===== src/rtl/loa_share_pkg.sv =====
// Shared definitions for the LOA shared-adder arbiter slice.
//   id_w()      : requester-index width for R requesters (at least 1 bit)
//   MODE_*      : accuracy-mode encodings carried with each request
//   loa_req_t   : packed request record at the default configuration
//                 (N=16, R=4); parameterised modules declare a local record
//                 with the same field order.
package loa_share_pkg;

  function automatic int unsigned id_w(input int unsigned r);
    return (r <= 1) ? 1 : $clog2(r);
  endfunction

  localparam logic MODE_EXACT = 1'b0;
  localparam logic MODE_LOA   = 1'b1;

  localparam int unsigned DEF_N = 16;
  localparam int unsigned DEF_R = 4;

  typedef struct packed {
    logic [DEF_N-1:0]         x;
    logic [DEF_N-1:0]         y;
    logic                     approx;
    logic [$clog2(DEF_R)-1:0] id;
  } loa_req_t;

endpackage


===== src/rtl/loa_share_arbiter_datapath.sv =====
// Combinational lower-part-OR adder (LOA) alongside the exact adder.
//   x, y      : N-bit operands
//   sum_loa   : {hi, lo}, lo = OR of the low P bits, hi = upper add with
//               carry-in from the AND of the top low-part bits
//   sum_exact : x + y, N+1 bits
//   mismatch  : sum_loa differs from sum_exact
module loa_datapath #(
  parameter int unsigned N = 16,
  parameter int unsigned P = 8
) (
  input  logic [N-1:0] x,
  input  logic [N-1:0] y,
  output logic [N:0]   sum_loa,
  output logic [N:0]   sum_exact,
  output logic         mismatch
);

  logic [P-1:0] lo;
  logic         c;
  logic [N-P:0] hi;

  assign lo        = x[P-1:0] | y[P-1:0];
  assign c         = x[P-1] & y[P-1];
  assign hi        = {1'b0, x[N-1:P]} + {1'b0, y[N-1:P]} + (N-P+1)'(c);
  assign sum_loa   = {hi, lo};
  assign sum_exact = {1'b0, x} + {1'b0, y};
  assign mismatch  = (sum_loa != sum_exact);

endmodule


===== src/rtl/loa_share_arbiter.sv =====
// Round-robin arbiter feeding a 2-stage pipeline around one shared LOA/exact
// adder. Responses return on a single valid/ready channel tagged with the
// requester id; approximate responses that differ from the exact sum are
// counted in a saturating error counter.
//   clk, rst_n         : clock, asynchronous active-low reset
//   req_valid/ready    : per-requester handshake (ready is the one-hot grant)
//   req_x, req_y       : packed operands, requester i owns [i*N +: N]
//   req_approx         : 1 = LOA sum, 0 = exact sum
//   rsp_valid/ready    : response handshake
//   rsp_sum/id/approx  : response payload
//   err_cnt, clr_err   : saturating mismatch count and its synchronous clear
module loa_share_arbiter
  import loa_share_pkg::*;
#(
  parameter int unsigned N  = 16,
  parameter int unsigned P  = 8,
  parameter int unsigned R  = 4,
  parameter int unsigned EW = 16
) (
  input  logic                 clk,
  input  logic                 rst_n,
  input  logic [R-1:0]         req_valid,
  input  logic [R*N-1:0]       req_x,
  input  logic [R*N-1:0]       req_y,
  input  logic [R-1:0]         req_approx,
  output logic [R-1:0]         req_ready,
  output logic                 rsp_valid,
  input  logic                 rsp_ready,
  output logic [N:0]           rsp_sum,
  output logic [id_w(R)-1:0]   rsp_id,
  output logic                 rsp_approx,
  output logic [EW-1:0]        err_cnt,
  input  logic                 clr_err
);

  localparam int unsigned ID_W = id_w(R);

  typedef struct packed {
    logic [N-1:0]    x;
    logic [N-1:0]    y;
    logic            approx;
    logic [ID_W-1:0] id;
  } s1_req_t;

  logic            adv;
  logic            ld1;
  logic            s1_valid;
  s1_req_t         s1;
  logic [ID_W-1:0] rr_ptr;
  logic [ID_W-1:0] gnt;
  logic            found;
  logic            acc;
  int unsigned     idx;

  logic [N:0]      sum_loa;
  logic [N:0]      sum_exact;
  logic            mismatch;
  logic            rsp_mis;

  assign adv = !rsp_valid || rsp_ready;
  assign ld1 = !s1_valid || adv;

  // Rotating priority search: first set request at or after rr_ptr.
  always_comb begin
    found = 1'b0;
    gnt   = '0;
    idx   = 0;
    for (int unsigned k = 0; k < R; k++) begin
      idx = 32'(rr_ptr) + k;
      if (idx >= R) idx = idx - R;
      if (!found && req_valid[idx[ID_W-1:0]]) begin
        found = 1'b1;
        gnt   = idx[ID_W-1:0];
      end
    end
  end

  // Gated by rst_n so no grant is presented while held in reset.
  assign acc       = rst_n && ld1 && found;
  assign req_ready = acc ? (R'(1) << gnt) : '0;

  // Stage 1: request register and round-robin pointer.
  always_ff @(posedge clk or negedge rst_n) begin
    if (!rst_n) begin
      s1_valid <= 1'b0;
      s1       <= '0;
      rr_ptr   <= '0;
    end else if (acc) begin
      s1_valid  <= 1'b1;
      s1.x      <= req_x[gnt*N +: N];
      s1.y      <= req_y[gnt*N +: N];
      s1.approx <= req_approx[gnt];
      s1.id     <= gnt;
      rr_ptr    <= (gnt == ID_W'(R-1)) ? '0 : gnt + ID_W'(1);
    end else if (adv) begin
      s1_valid <= 1'b0;
    end
  end

  loa_datapath #(
    .N(N),
    .P(P)
  ) u_dp (
    .x         (s1.x),
    .y         (s1.y),
    .sum_loa   (sum_loa),
    .sum_exact (sum_exact),
    .mismatch  (mismatch)
  );

  // Stage 2: output register; holds while stalled.
  always_ff @(posedge clk or negedge rst_n) begin
    if (!rst_n) begin
      rsp_valid  <= 1'b0;
      rsp_sum    <= '0;
      rsp_id     <= '0;
      rsp_approx <= 1'b0;
      rsp_mis    <= 1'b0;
    end else if (adv) begin
      rsp_valid  <= s1_valid;
      rsp_sum    <= (s1.approx == MODE_EXACT) ? sum_exact : sum_loa;
      rsp_id     <= s1.id;
      rsp_approx <= s1.approx;
      rsp_mis    <= mismatch;
    end
  end

  always_ff @(posedge clk or negedge rst_n) begin
    if (!rst_n) begin
      err_cnt <= '0;
    end else if (clr_err) begin
      err_cnt <= '0;
    end else if (rsp_valid && rsp_ready && (rsp_approx == MODE_LOA) &&
                 rsp_mis && (err_cnt != '1)) begin
      err_cnt <= err_cnt + EW'(1);
    end
  end

endmodule


===== config.mk =====
export PLATFORM = ihp-sg13g2
export DESIGN_NAME = loa_share_arbiter
export DESIGN_NICKNAME = d
export VERILOG_FILES = /design/src/rtl/loa_share_pkg.sv /design/src/rtl/loa_share_arbiter_datapath.sv /design/src/rtl/loa_share_arbiter.sv
export SDC_FILE = /design/constraint.sdc
export NUM_CORES = 1
export LEC_CHECK = 0
export ABC_AREA = 1
export BUFFER_PORTS_ARGS = -buffer_cell sg13g2_buf_4
export CORE_ASPECT_RATIO = 0.75
export CORE_MARGIN = 20
export CORE_UTILIZATION = 52
export CTS_CLUSTER_SIZE = 5
export DETAILED_ROUTE_END_ITERATION = 8
export GPL_TIMING_DRIVEN = 0
export HOLD_SLACK_MARGIN = 0.06
export PLACE_DENSITY_LB_ADDON = 0.15
export SETUP_SLACK_MARGIN = 0.4
export SLEW_MARGIN = 20
export SYNTH_ARGS = -nofsm -noshare
export SYNTH_HDL_FRONTEND = slang
export SYNTH_SLANG_ARGS = --single-unit

===== constraint.sdc =====
create_clock -name clk -period 1.75 [get_ports clk]
set_input_delay 0.35 -clock clk [delete_from_list [all_inputs] [get_ports clk]]
set_output_delay 0.35 -clock clk [all_outputs]
set_load 0.005 [all_outputs]

==> results of run 1 <==
[worst max-delay path: stages, from the launching register on]
cell and delay [ns]:
dfrbpq_2 0.19, buf_8 0.08, buf_16 0.08, nor2_2 0.05
a21o_1 0.13, nor2_1 0.11, nor2_2 0.12, inv_1 0.09
o21ai_1 0.15, nand2_2 0.16, nor2_2 0.11, buf_8 0.09
nand2_2 0.06, inv_2 0.05, buf_8 0.07
[cells in the mapped netlist, types with 14 or more instances]
| cell | n |
|---|---|
| nor2_1 | 65 |
| nand2_2 | 16 |
| nand3_1 | 28 |
| a22oi_1 | 41 |
| o21ai_1 | 23 |
| a21oi_1 | 51 |
| nand2_1 | 53 |
| buf_1 | 14 |
| a221oi_1 | 30 |
| and2_1 | 30 |
| inv_1 | 77 |
| dfrbpq_1 | 76 |
| nor3_1 | 15 |
[final timing paths]
kind / slack, ns / cells past startpoint / start / to
worst max-delay path: -0.43 / 14 / rr_ptr[0]$_DFFE_PN0P_ / req_ready[1]
worst min-delay path: 0.30 / 3 / req_y[29] / s1[16]$_DFFE_PN0P_
worst max register to register: -0.42 / 21 / s1[19]$_DFFE_PN0P_ / rsp_sum[3]$_DFFE_PN0P_
worst min register to register: 0.33 / 2 / rsp_sum[4]$_DFFE_PN0P_ / rsp_sum[4]$_DFFE_PN0P_
max in group asynchronous: 0.74 / 4 / rst_n / s1[3]$_DFFE_PN0P_
min in group asynchronous: 0.38 / 2 / rst_n / s1[4]$_DFFE_PN0P_
[final cells by class]
type / instances / area (sq um) / area share, %
buffer: 30 / 621 / 4.04
clock buffer: 28 / 829 / 5.40
clock inverter: 4 / 21.8 / 0.142
inverter: 85 / 541 / 3.52
multi-input combinational: 418 / 4390 / 28.6
sequential: 76 / 3740 / 24.4
timing repair buffer: 402 / 5210 / 33.9
[timing repair]
item,4_1_cts,5_1_grt
endpoints found under the setup margin,67,78
setup buffers,107,74
hold buffers,0,0
pin swaps,55,65
gates resized for setup,105,121
[where the power goes]
group          total (uW)  switching (uW)  internal, uW
registers            3710             422          3290
logic               10300            5340          5000
clock network        2180             731          1450
[routing by layer]
layer	global-route usage [%]	share of wire, %	up-vias
Metal1	-	-	2980
Metal2	42.5	39	3705
Metal3	23.5	38	1209
Metal4	4.86	22	124
Metal5	0	1.3	-
[through the flow]
stage | utilization, % | setup slack (ns) | TNS (ns)
final | 98.2 | -0.430 | -20.84
after global placement | 72.6 | -0.313 | -6.68
after floorplan | - | 0.249 | 0
after global routing | 98.2 | -0.480 | -23.83
after CTS | 89.5 | -0.166 | -4.19
after detailed placement | 74.5 | -0.652 | -20.70
[flip-flops by register name, summed over array words and instances (netlist names)]
| name | flops |
|---|---|
| s1 | 35 |
| s1_valid | 1 |
| rsp_mis | 1 |
| rsp_id | 2 |
| rsp_sum | 17 |
| rsp_valid | 1 |
| rr_ptr | 2 |
| err_cnt | 16 |
| rsp_approx | 1 |
[logic make-up after synthesis]
logic type	Yosys count
XOR/XNOR	9
flip-flops	76
AND/OR/NAND/NOR	248
buffers and inverters	115
AO/OA/AOI/OAI	161
==> impl_metrics.json, run 1 <==
{
  "seq_area_frac_synth_pct": 43.6,
  "cp.required_ns": 1.40,
  "critPathKind": "register to primary output",
  "grt_max_degree": 17,
  "route.metal3.wl_mm": 18.1,
  "placed_area_sq_um": 11700,
  "cts_htree_levels": 4,
  "hpwl_mm": 22.0,
  "syn_inst": 609,
  "fillers": 112,
  "gp_congestion": 0.618,
  "hold_viol": 0,
  "final_nets": 1170,
  "n_tap_cell": 0,
  "synth_comb_area_leader": "simple AND/OR/NAND/NOR gates",
  "violations": "fanout limit, setup timing",
  "numCtsBuffers": 17,
  "power.density_nw_per_um2": 1060,
  "rsz0062_at_grt": "yes",
  "fin_worst_skew_ns": 0.00790,
  "final_design_area_no_fill_sq_um": 15400,
  "power.leakage_uw": 0.270,
  "finalNonFillerCells": 1043,
  "cts-root-buf": "buf_8",
  "fp.dieW_um": 188,
  "cp_max_fo": 8,
  "synthesis.nets": 749,
  "drt-initial-drc-count": 1153,
  "max-cap-violations": 0,
  "status": "finished with violations",
  "synth_top_area_share_pct": 43.6,
  "clk_latency_ns": 0.30,
  "vias": 8018,
  "drive_above_1_share_pct": 41.4,
  "ios": 181,
  "io_buffers": 179,
  "avgSynthCellArea_sq_um": 14.0,
  "power.total_uw": 16200,
  "cts.sinks": 76,
  "setup_viol": 68,
  "cts_tree": "done",
  "finalWirelength_mm": 48.0,
  "drv_fanout": 1,
  "finalCritPeriodShare_pct": 125,
  "arrival_ns": 1.83,
  "wl_per_cell_um": 46.1,
  "hp-class": "input pin to register",
  "crit_path_end_kind": "primary output",
  "synthesis.area_sq_um": 8540,
  "yosys_warnings": 1,
  "initial_core_util_pct": 54.6,
  "synthXorXnorAreaFrac_pct": 1.53,
  "ys_top_cells_by_area": "dfrbpq_1, nor2_1, a21oi_1",
  "final.min_clock_period_ns": 2.18,
  "coreArea_sq_um": 15600,
  "yosys.area.top_type": "dfrbpq_1",
  "grt_first_pass_wirelength_mm": 52.0,
  "tightestPinTransition_ns": 0.313,
  "final_common_cell": "buf_4",
  "clock.fmax_ghz": 0.459,
  "synth.ff_latch_count": 76,
  "final_cell_mix": "buf_4, buf_1, inv_1, dfrbpq_1",
  "worstSetupStartpointType": "register",
  "drc": 0,
  "die_h_um": 151,
  "ant_nets": 0,
  "vdd_drop_max_mv": 22.2,
  "syn2layout_area_growth_pct": 79.8,
  "hold_ws_ns": 0.295,
  "clockBufferDepth": 2,
  "synthDistinctLibCells": 30,
  "via_per_inst": 7.69,
  "cts.clk_slew.worst_paths_ns": 0.03,
  "antenna_found_initial": 0,
  "metal2_length_mm": 18.9,
  "synth_mux_area_share_pct": 0,
  "setup_ws_ns": -0.430,
  "overflow": 0,
  "relSlewSlack_pct": 87.5,
  "first_pass_iters": 5,
  "synth_ff_type": "dfrbpq_1",
  "synth_compound_gate_area_share_pct": 20.7,
  "grt_usage_pct": 16.8,
  "report.final.slew_viol_count": 0,
  "synthSimpleGateAreaFrac_pct": 25.0,
  "first_global_vias": 6532,
  "routed-wl-metal4_mm": 10.4,
  "n_antenna_cell": 0,
  "dieArea_sq_um": 28400,
  "dp_cells": 830,
  "row_count": 28
}
Power figures use the tool's default switching activity.
==> run 2: changes to the inputs <==
Settings changed: CORE_MARGIN 20 to not set.
==> run 2 against run 1 <==
Net effect:
- synthesized cell count stayed put
- synthesized area stayed put
- the run now fails in global routing (5_1_grt)
==> impl_metrics.json, run 2 <==
{
  "cts-root-buf": "buf_8",
  "synth.ff_latch_count": 76,
  "cts.sinks": 76,
  "fp.dieW_um": 183,
  "synth_ff_type": "dfrbpq_1",
  "row_count": 28,
  "synthesis.nets": 749,
  "grt-worst-endpoint": "s1[33]$_DFFE_PN0P_/D",
  "ios": 181,
  "antenna_found_initial": 0,
  "die_h_um": 146,
  "synthDistinctLibCells": 30,
  "io_buffers": 179,
  "initial_core_util_pct": 54.8,
  "synth_top_area_share_pct": 43.6,
  "clockBufferDepth": 2,
  "ys_top_cells_by_area": "dfrbpq_1, nor2_1, a21oi_1",
  "pre_cts_ws_ns": -0.609,
  "hpwl_mm": 21.6,
  "synthesis.area_sq_um": 8540,
  "status": "did not finish",
  "post-synth-top-count-cell": "inv_1",
  "cts_htree_levels": 4,
  "last-stage-reached": "global routing (5_1_grt)",
  "error_line": "[ERROR DPL-0033] detailed placement checks failed during check placement.",
  "numCtsBuffers": 17,
  "syn_inst": 609,
  "ys_top_cells_by_count": "inv_1, dfrbpq_1, nor2_1, nand2_1, a21oi_1",
  "worst_path_end_type": "register input",
  "avgSynthCellArea_sq_um": 14.0,
  "yosys.area.top_type": "dfrbpq_1",
  "grt_max_degree": 17,
  "gp_congestion": 0.581,
  "seq_area_frac_synth_pct": 43.6,
  "yosys_warnings": 1
}
## run 2: cell counts after synthesis
No cell type changed its count.
## run 2: cell families after synthesis
kind of cell / Yosys count / share of synthesized area [%]
flip-flops: 76 / 43.6
AO/OA/AOI/OAI: 161 / 20.7
buffers and inverters: 115 / 9.18
AND/OR/NAND/NOR: 248 / 25.0
XOR/XNOR: 9 / 1.53
## run 2: what timing repair did
| action | CTS |
|---|---|
| resized for setup | 126 |
| pin swaps | 55 |
| endpoints found under the setup margin | 68 |
| hold buffers | 0 |
| setup buffers | 164 |
| endpoints found under the hold margin | 0 |
## run 2: stage by stage
stage | instance area [sq um] | instances
floorplan | 8760 | 609
global placement | 11400 | 788
detailed placement | 11600 | 828
CTS | 14500 | 1024
==> run 3: changes to the inputs <==
Settings changed: CORE_ASPECT_RATIO 0.75 to not set, CORE_UTILIZATION 52 to 40, CTS_CLUSTER_SIZE 5 to not set, HOLD_SLACK_MARGIN 0.06 to not set, SETUP_SLACK_MARGIN 0.4 to not set.
==> run 3 against run 2 <==
Net effect:
- the flow now finishes, with violations (fanout limit, setup timing)
==> impl_metrics.json, run 3 (synthesized netlist as in run 1, its figures left out) <==
{
  "fin_util_pct": 66.5,
  "vias": 5657,
  "drv_fanout": 1,
  "grt_first_pass_wirelength_mm": 39.3,
  "n_tap_cell": 0,
  "finalWirelength_mm": 27.7,
  "tightestPinTransition_ns": 0.325,
  "relSlewSlack_pct": 87.0,
  "setup_ws_ns": -0.250,
  "grt_max_degree": 17,
  "overflow": 0,
  "grt_usage_pct": 10.6,
  "rr_startpoint": "rr_ptr[0]$_DFFE_PN0P_",
  "cts-root-buf": "buf_8",
  "fin_worst_skew_ns": 0.0184,
  "clock.fmax_ghz": 0.500,
  "clockBufferDepth": 2,
  "violations": "fanout limit, setup timing",
  "hold_start": "req_x[4]",
  "route.metal3.wl_mm": 12.3,
  "via_per_inst": 6.03,
  "cts_htree_levels": 4,
  "initial_core_util_pct": 40.9,
  "cp_max_fo": 8,
  "first_pass_iters": 4,
  "final.min_clock_period_ns": 2.00,
  "n_antenna_cell": 0,
  "crit_path_start": "rr_ptr[0]$_DFFE_PN0P_",
  "max-cap-violations": 0,
  "slowest_stage": "a221oi_1",
  "rsz0062_at_grt": "yes",
  "critPathKind": "register to register",
  "metal2_length_mm": 14.0,
  "arrival_ns": 2.15,
  "crit_chain": "buf_8, nor2_1, a21o_1, inv_1, nor2_2, inv_2, nor2_2, a21oi_2, o21ai_1, nand2_2, inv_4, buf_8, buf_8, nor2_2, buf_8, buf_16, buf_16, a221oi_1, a22oi_1",
  "cp.required_ns": 1.90,
  "dieArea_sq_um": 32800,
  "vdd_drop_max_mv": 20.3,
  "ant_nets": 0,
  "cts_tree": "done",
  "wl_per_cell_um": 29.5,
  "cts.sinks": 76,
  "critPathMaxStageDelay_ns": 0.24,
  "report.final.slew_viol_count": 0,
  "io_buffers": 179,
  "finalNonFillerCells": 938,
  "gp_congestion": 0.610,
  "top_regs": "s1 (35), rsp_sum (17), err_cnt (16)",
  "top_layer_used": "Metal5",
  "antenna_found_initial": 0,
  "setup_viol": 38,
  "holdBufCountCts": 0,
  "worstSetupStartpointType": "register",
  "hpwl_mm": 21.0,
  "crit_path_end_kind": "register",
  "hp-class": "input pin to register",
  "largest_reg_flops": 35,
  "worst-path-buf-inv": 9,
  "hold_viol": 0,
  "first_global_vias": 5542,
  "finalCritPeriodShare_pct": 114,
  "power.density_nw_per_um2": 962,
  "cpLargestDelayFamily": "buffers and inverters",
  "final_common_cell": "buf_4",
  "drive_above_1_share_pct": 36.8,
  "coreArea_sq_um": 20900,
  "dp_cells": 829,
  "ios": 181,
  "die_h_um": 181,
  "routed-wl-metal4_mm": 1.25,
  "numCtsBuffers": 17,
  "cts.clk_slew.worst_paths_ns": 0.03,
  "final_nets": 1076,
  "syn2layout_area_growth_pct": 62.6,
  "power.leakage_uw": 0.580,
  "status": "finished with violations",
  "drc": 0,
  "fp.dieW_um": 181,
  "row_count": 38,
  "path_common_cell": "buf_8",
  "drt-initial-drc-count": 381,
  "top_register": "s1",
  "clk_latency_ns": 0.30,
  "final_cell_mix": "buf_4, buf_1, inv_1, dfrbpq_1, nor2_1"
}
==> run 3: timing repair <==
item | 4_1_cts | 5_1_grt
cloned | 0 | 0
setup buffers | 30 | 69
endpoints found under the setup margin | 43 | 59
gates resized for setup | 71 | 85
pin swaps | 18 | 56
==> run 3: tightest hold or removal path: cells and delay by family <==
| kind | cells | cell delay (ns) |
|---|---|---|
| buffers and inverters | 1 | 0.06 |
| AO/OA/AOI/OAI | 2 | 0.12 |
==> run 3: routing by layer <==
metal,up-vias,track usage [%]
Metal1,2785,-
Metal2,2652,26.2
Metal3,214,17.2
Metal4,6,0.109
Metal5,-,0
==> run 3: layout make-up <==
type | instances | area, sq um
Buffer | 26 | 423
Inverter | 85 | 501
Clock inverter | 4 | 21.8
Timing Repair Buffer | 312 | 4270
Clock buffer | 17 | 749
Fill cell | 1020 | 7000
Multi-Input combinational cell | 418 | 4180
Sequential cell | 76 | 3740
==> run 3: path summary, 6_finish.rpt <==
kind                                         endpoint  slack [ns]  depth (start not counted)
worst max-delay path               s1[20]$_DFFE_PN0P_       -0.25                         19
max in group asynchronous           s1[9]$_DFFE_PN0P_        0.76                          4
worst max register to register     s1[20]$_DFFE_PN0P_       -0.25                         19
worst min-delay path               s1[23]$_DFFE_PN0P_        0.26                          3
min in group asynchronous           s1[8]$_DFFE_PN0P_        0.38                          2
worst min register to register  rsp_id[1]$_DFFE_PN0P_        0.29                          2
==> run 3: stage by stage <==
step           cell area (sq um)  setup TNS, ns  hold WS, ns  setup slack (ns)  total power (uW)
5_1_grt                    13900         -11.05        0.242            -0.364             14100
3_5_place_dp               11400         -13.58        0.288            -0.427              8450
4_1_cts                    12700          -1.54        0.259            -0.140             11400
3_3_place_gp               11100         -11.33        0.286            -0.497              8050
6_report                   13900          -4.55        0.264            -0.250             13400
2_1_floorplan               8540              0        0.273             0.215              6620
==> run 3: power by group <==
group          switching (uW)  internal [uW]  total (uW)
combinational            3560           4280        7830
sequential                290           3280        3570
clock                     584           1370        1960
